<file path="src/rtl/wb_pkg.sv">
`default_nettype none
// +----------------------------------------------------------------------+
// | wb_pkg                                                               |
// | Shared types and widths for the writeback arbiter slice.             |
// |   XLEN     : register data width                                     |
// |   REG_AW   : register-file address width                             |
// |   wb_req_t : one pending register write {rd, data}                   |
// | Revision: 1.0 - initial release                                      |
// +----------------------------------------------------------------------+
package wb_pkg;

   localparam int XLEN   = 32;
   localparam int REG_AW = 5;

   typedef struct packed {
      logic [REG_AW-1:0] rd;
      logic [XLEN-1:0]   data;
   } wb_req_t;

endpackage
`default_nettype wire

</file>
<file path="src/rtl/sync_fifo.sv">
`default_nettype none
// +----------------------------------------------------------------------+
// | sync_fifo                                                            |
// | Single-clock FIFO with wrap-around pointers and an occupancy count.  |
// | A push while full and a pop while empty are ignored. Push and pop    |
// | in the same cycle both take effect. The head is shown combinationally|
// | from storage; there is no bypass from the write side.                |
// |   clk_i, rst_i : clock, synchronous active-high reset                |
// |   push_i       : write wdata_i if not full                           |
// |   wdata_i      : element to write                                    |
// |   pop_i        : drop the head if not empty                          |
// |   rdata_o      : current head element                                |
// |   full_o       : no free entries                                     |
// |   empty_o      : no valid entries                                    |
// | Revision: 1.0 - initial release                                      |
// +----------------------------------------------------------------------+
module sync_fifo
   import wb_pkg::*;
#(
   parameter int  DEPTH = 4,
   parameter type T     = wb_req_t
) (
   input  logic clk_i,
   input  logic rst_i,
   input  logic push_i,
   input  T     wdata_i,
   input  logic pop_i,
   output T     rdata_o,
   output logic full_o,
   output logic empty_o
);

   localparam int AW = $clog2(DEPTH);
   localparam logic [AW:0] C_FULL = (AW+1)'(DEPTH);

   logic [AW-1:0] wr_ptr_q, wr_ptr_d;
   logic [AW-1:0] rd_ptr_q, rd_ptr_d;
   logic [AW:0]   count_q,  count_d;
   T              mem_q [DEPTH];

   logic do_push;
   logic do_pop;

   assign full_o  = (count_q == C_FULL);
   assign empty_o = (count_q == '0);
   assign rdata_o = mem_q[rd_ptr_q];

   assign do_push = push_i && !full_o;
   assign do_pop  = pop_i && !empty_o;

   // DEPTH is a power of two, so the pointers wrap by plain overflow.
   always_comb begin
      wr_ptr_d = wr_ptr_q;
      rd_ptr_d = rd_ptr_q;
      count_d  = count_q + (AW+1)'(do_push) - (AW+1)'(do_pop);
      if (do_push) begin
         wr_ptr_d = wr_ptr_q + AW'(1);
      end
      if (do_pop) begin
         rd_ptr_d = rd_ptr_q + AW'(1);
      end
   end

   always_ff @(posedge clk_i) begin
      if (rst_i) begin
         wr_ptr_q <= '0;
         rd_ptr_q <= '0;
         count_q  <= '0;
      end else begin
         wr_ptr_q <= wr_ptr_d;
         rd_ptr_q <= rd_ptr_d;
         count_q  <= count_d;
      end
   end

   // Storage is not reset: an entry is only ever read after being written.
   always_ff @(posedge clk_i) begin
      if (do_push) begin
         mem_q[wr_ptr_q] <= wdata_i;
      end
   end

endmodule
`default_nettype wire

</file>
<file path="src/rtl/wb_arbiter.sv">
`default_nettype none
// +----------------------------------------------------------------------+
// | wb_arbiter                                                           |
// | Owns the register file write port. Single-cycle ALU results have     |
// | priority; FPU results queue in a FIFO. A wait counter stalls the ALU |
// | once the FIFO head has been bypassed MAX_WAIT times.                 |
// |   clk_i, rst_i        : clock, synchronous active-high reset         |
// |   alu_valid_i/rd/data : ALU result this cycle                        |
// |   alu_stall_o         : ALU slot denied, upstream holds its result   |
// |   fpu_valid_i/rd/data : FPU result offer                             |
// |   fpu_ready_o         : FIFO has room (transfer on valid && ready)   |
// |   rd_addr_o/data/wren : registered regfile write port                |
// |   fpu_pending_o       : FIFO non-empty, for hazard detection         |
// | Revision: 1.0 - initial release                                      |
// +----------------------------------------------------------------------+
module wb_arbiter
   import wb_pkg::*;
#(
   parameter int DEPTH    = 4,
   parameter int MAX_WAIT = 8
) (
   input  logic              clk_i,
   input  logic              rst_i,
   input  logic              alu_valid_i,
   input  logic [REG_AW-1:0] alu_rd_i,
   input  logic [XLEN-1:0]   alu_data_i,
   output logic              alu_stall_o,
   input  logic              fpu_valid_i,
   output logic              fpu_ready_o,
   input  logic [REG_AW-1:0] fpu_rd_i,
   input  logic [XLEN-1:0]   fpu_data_i,
   output logic [REG_AW-1:0] rd_addr_o,
   output logic [XLEN-1:0]   rd_data_o,
   output logic              rd_wren_o,
   output logic              fpu_pending_o
);

   localparam int WW = $clog2(MAX_WAIT + 1);
   localparam logic [WW-1:0] C_MAX_WAIT = WW'(MAX_WAIT);

   logic [WW-1:0]     wait_cnt_q, wait_cnt_d;
   logic              rd_wren_q,  rd_wren_d;
   logic [REG_AW-1:0] rd_addr_q,  rd_addr_d;
   logic [XLEN-1:0]   rd_data_q,  rd_data_d;

   wb_req_t fifo_wdata;
   wb_req_t fifo_head;
   logic    fifo_push;
   logic    fifo_pop;
   logic    fifo_full;
   logic    fifo_empty;
   logic    grant_alu;

   assign fifo_wdata = '{rd: fpu_rd_i, data: fpu_data_i};

   sync_fifo #(
      .DEPTH (DEPTH),
      .T     (wb_req_t)
   ) u_fpu_fifo (
      .clk_i   (clk_i),
      .rst_i   (rst_i),
      .push_i  (fifo_push),
      .wdata_i (fifo_wdata),
      .pop_i   (fifo_pop),
      .rdata_o (fifo_head),
      .full_o  (fifo_full),
      .empty_o (fifo_empty)
   );

   // Stall is a pure decode of the counter, so it never depends on
   // same-cycle inputs and upstream can use it without a timing loop.
   assign alu_stall_o   = (wait_cnt_q == C_MAX_WAIT);
   assign fpu_ready_o   = !fifo_full;
   assign fpu_pending_o = !fifo_empty;

   assign grant_alu = alu_valid_i && !alu_stall_o;
   assign fifo_pop  = !grant_alu && !fifo_empty;
   assign fifo_push = fpu_valid_i && !fifo_full;

   always_comb begin
      rd_wren_d = 1'b0;
      rd_addr_d = rd_addr_q;
      rd_data_d = rd_data_q;
      if (grant_alu) begin
         rd_addr_d = alu_rd_i;
         rd_data_d = alu_data_i;
         rd_wren_d = (alu_rd_i != '0);
      end else if (fifo_pop) begin
         // x0 writes still consume the slot and the FIFO entry.
         rd_addr_d = fifo_head.rd;
         rd_data_d = fifo_head.data;
         rd_wren_d = (fifo_head.rd != '0);
      end
   end

   // The counter measures how long the current head has been bypassed;
   // with a non-empty FIFO and no pop, the ALU must have taken the slot.
   always_comb begin
      wait_cnt_d = wait_cnt_q;
      if (fifo_empty || fifo_pop) begin
         wait_cnt_d = '0;
      end else if (grant_alu && (wait_cnt_q != C_MAX_WAIT)) begin
         wait_cnt_d = wait_cnt_q + WW'(1);
      end
   end

   always_ff @(posedge clk_i) begin
      if (rst_i) begin
         wait_cnt_q <= '0;
         rd_wren_q  <= 1'b0;
         rd_addr_q  <= '0;
         rd_data_q  <= '0;
      end else begin
         wait_cnt_q <= wait_cnt_d;
         rd_wren_q  <= rd_wren_d;
         rd_addr_q  <= rd_addr_d;
         rd_data_q  <= rd_data_d;
      end
   end

   assign rd_wren_o = rd_wren_q;
   assign rd_addr_o = rd_addr_q;
   assign rd_data_o = rd_data_q;

endmodule
`default_nettype wire

</file>
<file path="config.mk">
export PLATFORM = ihp-sg13g2
export DESIGN_NAME = wb_arbiter
export DESIGN_NICKNAME = d
export VERILOG_FILES = /design/src/rtl/wb_pkg.sv /design/src/rtl/sync_fifo.sv /design/src/rtl/wb_arbiter.sv
export SDC_FILE = /design/constraint.sdc
export NUM_CORES = 1
export LEC_CHECK = 0
export BUFFER_PORTS_ARGS = -buffer_cell sg13g2_buf_2
export CAP_MARGIN = 5
export CORE_ASPECT_RATIO = 0.9
export CORE_UTILIZATION = 58
export DETAILED_ROUTE_END_ITERATION = 7
export PLACE_DENSITY = 0.83
export SYNTH_ARGS = -nofsm -noshare
export SYNTH_HDL_FRONTEND = slang
export SYNTH_HIERARCHICAL = 1
export SYNTH_SLANG_ARGS = --single-unit
export TNS_END_PERCENT = 50
</file>
<file path="constraint.sdc">
create_clock -name clk_i -period 1.8 [get_ports clk_i]
set_input_delay 0.18 -clock clk_i [delete_from_list [all_inputs] [get_ports clk_i]]
set_output_delay 0.18 -clock clk_i [all_outputs]
set_load 0.01 [all_outputs]
</file>
# --- Yosys cells after proc, flatten, opt, wreduce, memory -nomap -nowiden ---
# Memory sizes are Yosys's and may differ from the RTL's. A register that Yosys moved wholly into a read port is not among the register bits.
# Index checks and enable logic that the tools add are counted.
totals:
  in_bits: 78
  ff_bits: 49
  mem_count: 1
  elab_cells: 42
  out_inout_bits: 41
  ram_bits: 148
memory_table:
  columns: ["memory", "words", "word_bits", "rd", "rd_clocked_by_memory_dff", "wr", "line_no", "rtl"]
  rows:
  - ["u_fpu_fifo.mem_q", 4, 37, 1, 1, 1, "sync_fifo.sv:39", "T mem_q [DEPTH];"]
classes:
  n_reduce_logical: 16
  add_sub_neg: 5
  eq_ne: 3
  muxes: 10
ops:
  columns: ["cell", "n"]
  rows:
  - ["two-way mux 32 bit", 2]
  - ["two-way mux 5 bit", 2]
  - ["nonzero test 5 bit", 2]
  - ["logical AND 1 bit", 6]
  - ["adder 2 x 1 -> 2 bit, second input constant", 2]
  - ["adder 4 x 1 -> 4 bit, second input constant", 1]
  - ["equality test 4 bit, second input constant", 1]
  - ["zero test 1 bit", 4]
  - ["two-way mux 1 bit", 4]
  - ["two-way mux 2 bit", 2]
  - ["!= test 4 bit, second input constant", 1]
  - ["adder 3 x 1 -> 3 bit", 1]
  - ["equality test 3 bit, second input constant", 1]
  - ["zero test 3 bit", 1]
  - ["subtractor 3 x 1 -> 3 bit", 1]
  - ["nonzero test 2 bit", 1]
  - ["OR reduction 2 bit", 1]
  - ["logical OR 1 bit", 1]

# --- Depth between registers and ports, before layout ---
# Gate-level depths: netlist (run 1).
depth:
  word_depth: 8
  ltp_mapped: 10

# --- By module ---
# The synthesis (run 1) kept the hierarchy.
modules_own_cells:
  columns: ["module", "area_per_inst_um2", "cells_per_inst", "n_inst", "seq_area_each_um2"]
  rows:
  - ["sync_fifo", 12891.3, 418, 1, 7691.2]
  - ["wb_arbiter", 4710.2, 238, 1, 2057.5]

# --- Worst setup path after synthesis (run 1) ---
# Ideal clock, no wire load.
synth_path:
  kind: "reg-to-reg"
  from: "reg u_fpu_fifo.count_q[1]"
  to: "reg u_fpu_fifo.count_q[2]"
  path_slack_ns: 0.457
  path_stages_with_launch: 11
  arrival_ns: 1.205
  setup_time_ns: 0.138
  t_required_ns: 1.662
  n_path_buf: 4
  period_less_slack_ns: 1.343
  cell_sequence: "dfrbpq_1 -> buf_16 -> nor3_1 -> buf_2 -> buf_4 -> nor2_1 -> buf_1 -> nor2b_1 -> and2_1 -> nor2_1 -> nor4_1"
synth_lines:
  columns: ["element", "line_no", "rtl"]
  rows:
  - ["start: declaration", "sync_fifo.sv:38", "logic [AW:0] count_q, count_d;"]
  - ["start signal: assignment", "sync_fifo.sv:72", "count_q <= count_d;"]
  - ["zero test 3 bit", "sync_fifo.sv:45", "assign empty_o = (count_q == '0);"]
  - ["via fifo_empty", "wb_arbiter.sv:51", "logic fifo_empty;"]
  - ["zero test 1 bit", "wb_arbiter.sv:77", "assign fifo_pop = !grant_alu && !fifo_empty;"]
  - ["logical AND 1 bit", "wb_arbiter.sv:77", null]
  - ["via fifo_pop", "wb_arbiter.sv:49", "logic fifo_pop;"]
  - ["logical AND 1 bit", "sync_fifo.sv:49", "assign do_pop = pop_i && !empty_o;"]
  - ["subtractor 3 x 1 -> 3 bit", "sync_fifo.sv:55", "count_d = count_q + (AW+1)'(do_push) - (AW+1)'(do_pop);"]
# The timed path passes the listed nets, and every way through them passes these cells.
# A chain may end at the register's enable or synchronous reset.

# --- Worst setup path after layout (run 1) ---
layout_path:
  from: "reg u_fpu_fifo.count_q[1]"
  to: "out fpu_pending_o"
layout_via:
  elab_chain_len: 2
layout_lines:
  columns: ["element", "line_no", "rtl"]
  rows:
  - ["zero test 3 bit", "sync_fifo.sv:45", null]
  - ["via fifo_empty", "wb_arbiter.sv:51", null]
  - ["zero test 1 bit", "wb_arbiter.sv:74", "assign fpu_pending_o = !fifo_empty;"]
  - ["end: declaration", "wb_arbiter.sv:35", "output logic fpu_pending_o"]
# The timed path passes the listed nets, and every way through them passes these cells.

==> results.yml, run 1 <==
clock_tree:
  cell_at_the_root_of_the_clock_tree: "buf_8"
  cts_buffers: 49
  clock_tree.htree_level_count: 5
  cts.repair_timing.setup_buffer_count: 0
  cts_tree: "built"
  clk_pin_slew_ns: 0.03
  clock_latency_ns: 0.38
  tritoncts_num_sinks: 199
  max-clock-path-buffers: 3
route:
  drtPass1Iterations: 4
  dr_total_vias: 6054
  detail_route.wirelength_um: 31000
  drt-initial-drc-count: 249
  wl_metal2_um: 17600
  vias_per_cell: 5.48
  route.detailed.drc: 0
  wl_metal4_um: 369
  metal3WireLength_um: 13000
  avgRoutedWirePerCell_um: 28.1
  detail-route-antenna-nets: 0
timing:
  fmax_ghz: 0.597
  timing.final.ws_setup_ns: 0.125
  max_fanout_violation_count: 1
  setup-tns-final_ns: 0
  timing.max_slew.rel_slack_pct: 87.9
  final_max_slew_viol_count: 0
  setup_viol_count_final: 0
  min_period_ns: 1.67
  final_hold_vios: 0
  unrepaired_setup_endpoints_after_global_routing: "no"
  period_share_pct: 93.0
  fin_worst_skew_ns: 0.00833
  worst_slew_pin_slew_ns: 0.305
synthesis:
  syn-instance-count: 656
  syn_avg_cell_area_um2: 26.8
  synth_top_area_cell: "dfrbpq_1"
  ys_top_cells_by_area: "dfrbpq_1 55%, mux2_1 19%, mux4_1 8.0%, nor3_2 3.8%, nor2_2 2.9%"
  seq_area_frac_synth_pct: 55.4
  yosys.cell_count.top_type: "dfrbpq_1"
  synth_seq_cells: 199
  yosys.cell_types.count: 36
  yosys_warnings: 4
  share_of_yosys_cell_area_claimed_by_the_top_area_cell_type_pct: 55.4
  netlist_area_before_placement_um2: 17600
  post_synth_most_frequent_cells: "199 x dfrbpq_1, 185 x mux2_1, 47 x nor2_2"
  ys.flop_type: "dfrbpq_1"
outcome:
  result_of_the_run: "finished, violations left"
  failed_checks: "fanout limit"
floorplan:
  die-height_um: 200
  start_util_pct: 59.1
  floorplan.tapcells: 0
  floorplan.rows: 43
  floorplan.core_area_um2: 29800
  fp.dieArea_um2: 43800
  dieWidth_um: 219
  num_io_pins: 119
power_and_ir_drop:
  clockPowerShare_pct: 29.6
  switching_fraction_of_total_power_pct: 17.2
  p_leak_nw: 663
  power.switching_mw: 2.30
  power-per-cell-area_nw_per_um2: 609
  intPower_mw: 11.1
  p_seq_share_pct: 58.5
  peakVddDrop_uv: 8570
  logic_gate_share_of_total_power_pct: 11.9
grt:
  first_global_vias: 6795
  grt_max_degree: 17
  gr-usage-all-layers_pct: 9.54
  initial_antenna_violation_count: 0
  grt-ovfl-total: 0
  grt_pass1_wl_um: 47900
finish:
  num_antenna_cells: 0
  register_area_um2: 9750
  share_of_layout_cells_above_drive_strength_1_pct: 26.3
  multi_input_area_um2: 6790
  n_fill_cell: 1176
  synthToLayoutAreaGrowth_pct: 25.3
  num-nets-final: 1177
  final_util_pct: 74.0
placed_design:
  globalplace.congestion: 0.488
  io_buffers: 118
  place.detailed.hpwl_um: 23100
  dp_slack_ns: 0.164
setup_path:
  timing.critical_path.mode_cell: "buf_2"
  cp-end-kind: "primary output"
  crit_path_cell_trace: "buf_1 -> nor3_1 -> buf_2 -> buf_1 -> buf_2 -> inv_1 -> buf_2"
  cp.arrival_ns: 1.49
  timing.critical_path.max_delay_family: "buffers and inverters"
  worstSetupStartpointType: "flip-flop"
  cp_bufs_invs: 6
  cp.required_ns: 1.62
  crit_type: "flip-flop to primary output"
  critical_path.slowest_cell: "dfrbpq_1"
  crit_fanout: 7
  critical-path-max-stage-delay_ns: 0.21
min_path:
  worst_hold_path_type: "input pin to flip-flop"
run:
  cap_violations: 0
## stage by stage
stage               hold slack (ns)  instance area [um^2]  instances  power [mW]
floorplan                     0.286                 19000        853        8.99
global placement              0.308                 19700        998        9.34
detailed placement            0.309                 19700       1000        9.41
CTS                         0.00167                 22000       1098        13.5
global route                0.00300                 22100       1104        13.9
finish                       0.0246                 22100       1104        13.4
## kinds of logic (layout without fill, tap and decap cells)
kind of cell	after synthesis	after routing	synth area share, %
flip-flops	199	199	55.4
buffers and inverters	57	308	5.96
multiplexers	222	222	27.1
XOR/XNOR	6	6	0.495
other	2	199	0.0825
AND/OR/NAND/NOR	159	159	10.3
AO/OA/AOI/OAI	11	11	0.660
## registers in the layout (all words and copies together), names as in the netlist, named ones only
signal	cells
rd_addr_o	5
rd_data_o	32
rd_wren_o	1
u_fpu_fifo/count_q	3
u_fpu_fifo/mem_q	148
u_fpu_fifo/rd_ptr_q	2
u_fpu_fifo/wr_ptr_q	2
wait_cnt_q	4
## routing by layer
metal | share of wire (%) | up-vias | global-route usage, %
Metal1 | - | 3243 | -
Metal2 | 57 | 2743 | 24.5
Metal3 | 42 | 68 | 14.8
Metal4 | 1.2 | 0 | 0
Metal5 | 0 | - | 0
## cells in the final DEF, fill, tap and decap left out, types with 2 or more instances in the layout
master / count
nand2b_1: 2
nor3_1: 2
mux2_1: 185
a21oi_1: 4
buf_1: 53
nor2_1: 41
nor4_2: 2
nor2b_2: 2
buf_8: 34
xnor2_1: 3
mux4_1: 37
or3_2: 2
buf_2: 140
inv_1: 14
o21ai_1: 4
nand3_1: 2
nor2b_1: 6
nor2_2: 47
xor2_1: 3
nor4_1: 2
nand2_1: 2
dfrbpq_1: 199
nor3_2: 41
dlygate4sd3_1: 48
and2_1: 2
nand3b_1: 2
tiehi: 199
buf_4: 2
buf_16: 16
## power by group through the flow
stage	Combinational (mW)	Clock, mW	Sequential (mW)
after floorplan	1.23	0	7.75
after global placement	1.46	0	7.88
after detailed placement	1.50	0	7.91
after CTS	1.58	4.00	7.87
after global routing	1.73	4.18	7.95
final	1.59	3.98	7.86
## cell type report
type,instances,area share (%)
Sequential cell,199,44.2
Multi-Input combinational cell,398,30.8
Clock inverter,7,0.173
Clock buffer,49,6.82
Inverter,8,0.206
Timing Repair Buffer,244,11.3
Tie cell,199,6.55
## final timing paths
path,from,end,slack (ns),depth (start not counted)
max reg2reg,u_fpu_fifo/count_q[0]$_SDFF_PP0_,u_fpu_fifo/mem_q[3][22]$_DFFE_PP_,0.15,8
min,fpu_data_i[1],u_fpu_fifo/mem_q[1][1]$_DFFE_PP_,0.02,2
max,u_fpu_fifo/count_q[1]$_SDFF_PP0_,fpu_pending_o,0.13,7
min reg2reg,u_fpu_fifo/mem_q[0][27]$_DFFE_PP_,u_fpu_fifo/mem_q[0][27]$_DFFE_PP_,0.31,1
## what timing repair did
action | CTS | global route
endpoints found under the setup margin | 0 | 1
hold buffers | 42 | 6
hold endpoints to repair | 47 | 8
gates resized for setup | 0 | 1
Power figures use the tool's default switching activity.
==> inputs of run 2 (changes only) <==
==> constraint.sdc (replaced) <==
create_clock -name clk_i -period 1.8 [get_ports clk_i]
set_input_delay 0.09 -clock clk_i [delete_from_list [all_inputs] [get_ports clk_i]]
set_output_delay 0.09 -clock clk_i [all_outputs]
set_load 0.01 [all_outputs]
==> run 2 against run 1 <==
Total power grew 0.71%. Worst hold slack better by 0.15 ns. Cell count up 2.5%. The flow still finishes with violations (fanout limit). Largest cell class unchanged. Combinational power up 4%. Design area increased by 2.1%. Via count grew 3.5%. Routed wire length up 5.1%. Core utilization rose by 1.5 points. Critical path type is now flip-flop to flip-flop. First-iteration DRC count increased by 10%. Clock-buffer cell count is the same. Global-route usage increased by 0.45 points.
==> results.yml, run 2 (same netlist as run 1, synthesis figures left out) <==
floorplan:
  start_util_pct: 59.1
  num_io_pins: 119
  floorplan.rows: 43
  floorplan.tapcells: 0
  dieWidth_um: 219
  die-height_um: 200
  floorplan.core_area_um2: 29800
  fp.dieArea_um2: 43800
timing:
  period_share_pct: 92.7
  timing.max_slew.rel_slack_pct: 88.2
  setup-tns-final_ns: 0
  final_max_slew_viol_count: 0
  worst_slew_pin_slew_ns: 0.296
  min_period_ns: 1.67
  unrepaired_setup_endpoints_after_global_routing: "no"
  fmax_ghz: 0.599
  max_fanout_violation_count: 1
  final_hold_vios: 0
  fin_worst_skew_ns: 0.00726
  setup_viol_count_final: 0
min_path:
  holdCritStartpoint: "fpu_valid_i"
  worst_hold_path.endpoint: "u_fpu_fifo/count_q[1]$_SDFF_PP0_"
  hold_path_depth: 5
  worst_hold_path_type: "input pin to flip-flop"
grt:
  grt-ovfl-total: 0
  gr-usage-all-layers_pct: 9.99
  first_global_vias: 6935
  grt_max_degree: 17
  initial_antenna_violation_count: 0
  grt_pass1_wl_um: 49900
power_and_ir_drop:
  power.switching_mw: 2.37
  intPower_mw: 11.2
  p_seq_share_pct: 58.2
  power-per-cell-area_nw_per_um2: 601
  p_leak_nw: 650
  peakVddDrop_uv: 8780
  logic_gate_share_of_total_power_pct: 12.2
  clockPowerShare_pct: 29.6
  switching_fraction_of_total_power_pct: 17.5
clock_tree:
  cts_buffers: 49
  clk_pin_slew_ns: 0.03
  cell_at_the_root_of_the_clock_tree: "buf_8"
  clock_tree.htree_level_count: 5
  tritoncts_num_sinks: 199
  clock_latency_ns: 0.38
  max-clock-path-buffers: 3
  cts.repair_timing.setup_buffer_count: 0
  cts_tree: "built"
setup_path:
  crit_fanout: 7
  crit_path_cell_trace: "nand2b_2 -> nor2_1 -> nor2b_1 -> o21ai_1 -> or3_2 -> buf_2 -> buf_1 -> mux2_1"
  cp-end-kind: "flip-flop"
  critical_path.slowest_cell: "or3_2"
  crit_type: "flip-flop to flip-flop"
  worstReg2RegStart: "u_fpu_fifo/count_q[0]$_SDFF_PP0_"
  r2r.worst_path.cells: 8
  timing.critical_path.max_delay_family: "simple AND/OR/NAND/NOR gates"
  worstReg2RegEnd: "u_fpu_fifo/mem_q[3][21]$_DFFE_PP_"
  cp.required_ns: 2.05
  critical-path-max-stage-delay_ns: 0.24
  rrSetupSlack_ns: 0.13
  cp_bufs_invs: 2
  worstSetupStartpointType: "flip-flop"
  cp.arrival_ns: 1.92
route:
  detail-route-antenna-nets: 0
  dr_total_vias: 6265
  drt-initial-drc-count: 275
  vias_per_cell: 5.53
  wl_metal4_um: 556
  metal3WireLength_um: 13300
  avgRoutedWirePerCell_um: 28.8
  drtPass1Iterations: 4
  detail_route.wirelength_um: 32600
  wl_metal2_um: 18700
  route.detailed.drc: 0
run:
  cap_violations: 0
outcome:
  failed_checks: "fanout limit"
  result_of_the_run: "finished, violations left"
finish:
  most-common-layout-cells: "199 x dfrbpq_1, 199 x tiehi, 185 x mux2_1"
  largest_register_ffs: 148
  share_of_layout_cells_above_drive_strength_1_pct: 25.6
  synthToLayoutAreaGrowth_pct: 27.9
  final_util_pct: 75.6
  registers.top_by_ff_count: "u_fpu_fifo/mem_q"
  num-nets-final: 1205
  num_antenna_cells: 0
placed_design:
  io_buffers: 118
  globalplace.congestion: 0.488
  place.detailed.hpwl_um: 23100
==> run 2: tightest hold or removal path, delay by kind of cell <==
| family | cells | cell delay (ns) |
|---|---|---|
| buffers and inverters | 1 | 0.06 |
| AOI/OAI and AO/OA | 1 | 0.08 |
| and+or+nand+nor | 3 | 0.28 |
==> run 2: worst max-delay path by stage <==
stage | slack (ns) | cells past startpoint | start | to
2_1_floorplan | 0.46 | 10 | u_fpu_fifo/count_q[1]$_SDFF_PP0_ | u_fpu_fifo/count_q[2]$_SDFF_PP0_
3_3_place_gp | 0.25 | 8 | u_fpu_fifo/count_q[0]$_SDFF_PP0_ | u_fpu_fifo/mem_q[3][21]$_DFFE_PP_
3_5_place_dp | 0.16 | 8 | u_fpu_fifo/count_q[1]$_SDFF_PP0_ | rd_data_o[12]$_SDFFE_PP0P_
4_1_cts | 0.13 | 7 | u_fpu_fifo/count_q[1]$_SDFF_PP0_ | fpu_pending_o
5_1_grt | 0.03 | 8 | u_fpu_fifo/count_q[0]$_SDFF_PP0_ | u_fpu_fifo/mem_q[3][21]$_DFFE_PP_
6_report | 0.13 | 8 | u_fpu_fifo/count_q[0]$_SDFF_PP0_ | u_fpu_fifo/mem_q[3][21]$_DFFE_PP_
==> run 2: layer usage <==
layer   vias to the layer above  GRT usage [%]  share of wire [%]
Metal1                     3295              -                  -
Metal2                     2874           26.1                 57
Metal3                       96           14.9                 41
Metal4                        0          0.246                1.7
Metal5                        -              0                  0
==> run 2: layout make-up <==
type                       instances  area, um^2
clock buffer                      49        1500
sequential                       199        9750
timing repair buffer             272        2950
clock inverter                     7        38.1
multi-input combinational        398        6790
inverter                           8        45.4
tie                              199        1440
fill                            1125        7280
==> run 2: timing repair <==
action,CTS,global route
hold endpoints to repair,191,0
endpoints found under the setup margin,0,1
hold buffers,76,0
gates resized for setup,0,1
==> run 2: metrics by stage <==
stage	instance area, um^2	setup slack [ns]	cells	total power [mW]	hold WS, ns
after CTS	22500	0.127	1132	13.5	0.146
after global placement	19700	0.245	998	9.34	0.263
after global routing	22500	0.0256	1132	14.0	0.165
after detailed placement	19700	0.159	1000	9.42	0.263
after floorplan	19000	0.457	853	8.99	0.196
final	22500	0.131	1132	13.5	0.176
==> run 2: power by group through the flow <==
stage	combinational (mW)	clock [mW]	sequential, mW
6_report	1.65	4.00	7.87
5_1_grt	1.78	4.22	7.95
4_1_cts	1.63	4.02	7.87
3_5_place_dp	1.51	0	7.92
3_3_place_gp	1.46	0	7.88
2_1_floorplan	1.23	0	7.75
==> inputs of run 3 (changes only) <==
==> constraint.sdc (replaced) <==
create_clock -name clk_i -period 1.8 [get_ports clk_i]
set_input_delay 0.36 -clock clk_i [delete_from_list [all_inputs] [get_ports clk_i]]
set_output_delay 0.36 -clock clk_i [all_outputs]
set_load 0.01 [all_outputs]
==> run 3 against run 2 <==
The run still ends with fanout limit unresolved. Critical endpoint is now fpu_pending_o. Design area is 5.5% lower. Routed wire length decreased by 12%. Combinational power fell by 7%. Sequential cell count is the same.
==> results.yml, run 3 (same netlist as run 1, synthesis figures left out) <==
min_path:
  holdCritStartpoint: "alu_data_i[20]"
  worst_hold_path.endpoint: "rd_data_o[20]$_SDFFE_PP0P_"
  worst_hold_path_type: "input pin to flip-flop"
  hold_path_depth: 3
power_and_ir_drop:
  power-per-cell-area_nw_per_um2: 627
  switching_fraction_of_total_power_pct: 17.0
  report.power.total_mw: 13.4
  logic_gate_share_of_total_power_pct: 11.4
  p_seq_share_pct: 58.8
  p_leak_nw: 700
  peakVddDrop_uv: 7110
  intPower_mw: 11.1
  clockPowerShare_pct: 29.8
  power.switching_mw: 2.28
placed_design:
  instance_area_after_placement_um2: 19700
  place.detailed.hpwl_um: 22000
  numPlacedInstances: 996
  io_buffers: 118
  globalplace.congestion: 0.498
  dp_slack_ns: 0.162
setup_path:
  critical-path-max-stage-delay_ns: 0.18
  crit_type: "flip-flop to primary output"
  worstSetupStartpointType: "flip-flop"
  crit_path_cell_trace: "buf_2 -> nor3_2 -> buf_8 -> buf_8 -> buf_2 -> inv_1 -> buf_2"
  r2r.worst_path.cells: 8
  cp.arrival_ns: 1.34
  critical_path.slowest_cell: "dfrbpq_1"
  timing.critical_path.mode_cell: "buf_2"
  critPathLaunch: "u_fpu_fifo/count_q[1]$_SDFF_PP0_"
  cp.required_ns: 1.44
  worstReg2RegStart: "u_fpu_fifo/count_q[0]$_SDFF_PP0_"
  worstReg2RegEnd: "u_fpu_fifo/mem_q[0][15]$_DFFE_PP_"
  crit_fanout: 8
  cp-end-kind: "primary output"
  rrSetupSlack_ns: 0.20
grt:
  grt-ovfl-total: 0
  gr-usage-all-layers_pct: 8.83
  grt_pass1_wl_um: 44800
  grt_max_degree: 17
  initial_antenna_violation_count: 0
  first_global_vias: 6471
finish:
  n_fill_cell: 1226
  stdcell_count: 1053
  largest_register_ffs: 148
  synthToLayoutAreaGrowth_pct: 20.9
  post-route-cell-area_um2: 21300
  final_util_pct: 71.4
  registers.top_by_ff_count: "u_fpu_fifo/mem_q"
  most-common-layout-cells: "199 x dfrbpq_1, 199 x tiehi, 185 x mux2_1"
  num_antenna_cells: 0
  num-nets-final: 1126
  share_of_layout_cells_above_drive_strength_1_pct: 27.3
clock_tree:
  clk_pin_slew_ns: 0.03
  max-clock-path-buffers: 3
  tritoncts_num_sinks: 199
  clock_latency_ns: 0.37
  cell_at_the_root_of_the_clock_tree: "buf_8"
  clock_tree.htree_level_count: 5
  cts_tree: "built"
  holdBufCountCts: 0
  cts_buffers: 49
timing:
  final_hold_vios: 0
  setup-tns-final_ns: 0
  whs_ns: 0.173
  unrepaired_setup_endpoints_after_global_routing: "no"
  timing.final.ws_setup_ns: 0.104
  setup_viol_count_final: 0
  timing.max_slew.rel_slack_pct: 82.0
  fmax_ghz: 0.590
  final_max_slew_viol_count: 0
  period_share_pct: 94.2
  max_fanout_violation_count: 1
  worst_slew_pin_slew_ns: 0.451
  fin_worst_skew_ns: 0.00889
  min_period_ns: 1.70
floorplan:
  num_io_pins: 119
  fp.dieArea_um2: 43800
  floorplan.core_area_um2: 29800
  floorplan.tapcells: 0
  die-height_um: 200
  dieWidth_um: 219
  start_util_pct: 59.1
  floorplan.rows: 43
route:
  detail_route.wirelength_um: 28800
  avgRoutedWirePerCell_um: 27.3
  route.detailed.drc: 0
  drt-initial-drc-count: 155
  dr_total_vias: 5808
  drtPass1Iterations: 4
  detail-route-antenna-nets: 0
  vias_per_cell: 5.52
outcome:
  result_of_the_run: "finished, violations left"
  failed_checks: "fanout limit"
run:
  cap_violations: 0
-- run 3: metal layers --
metal / track usage (%) / wire (um) / up-vias
Metal5: 0 / 0 / -
Metal4: 0 / 230 / 0
Metal3: 14.2 / 12600 / 42
Metal2: 22.1 / 16000 / 2627
Metal1: - / - / 3139
-- run 3: worst max-delay path by stage --
stage                                              endpoint  depth (start not counted)
final                                         fpu_pending_o                          7
after floorplan            u_fpu_fifo/count_q[2]$_SDFF_PP0_                         10
after detailed placement  u_fpu_fifo/mem_q[0][15]$_DFFE_PP_                          7
after CTS                                     fpu_pending_o                          7
after global routing                          fpu_pending_o                          7
after global placement    u_fpu_fifo/mem_q[0][15]$_DFFE_PP_                          7
-- run 3: power groups by stage --
stage | combinational (mW) | clock [mW] | sequential, mW
3_3_place_gp | 1.46 | 0 | 7.87
3_5_place_dp | 1.50 | 0 | 7.90
4_1_cts | 1.53 | 4.01 | 7.86
5_1_grt | 1.66 | 4.20 | 7.94
2_1_floorplan | 1.23 | 0 | 7.75
6_report | 1.53 | 3.98 | 7.85
-- run 3: timing repair --
item / in CTS / in global routing
resized for setup: 3 / 1
setup endpoints to repair: 1 / 1
endpoints found under the hold margin: 0 / 0
setup buffers: 0 / 1
pin swaps: 0 / 1
-- run 3: area by class of cell --
cell class	count	area [um^2]	share of cell area, %
sequential	199	9750	45.8
multi-input combinational	398	6800	31.9
timing repair buffer	193	1710	8.02
clock buffer	49	1500	7.07
tie	199	1440	6.79
inverter	8	45.4	0.213
clock inverter	7	38.1	0.179
-- run 3: worst max-delay path: cells and delay by family (launching register included) --
family	cells	cell delay, ns
buffers and inverters	6	0.63
flip-flops	1	0.18
AND/OR/NAND/NOR	1	0.16
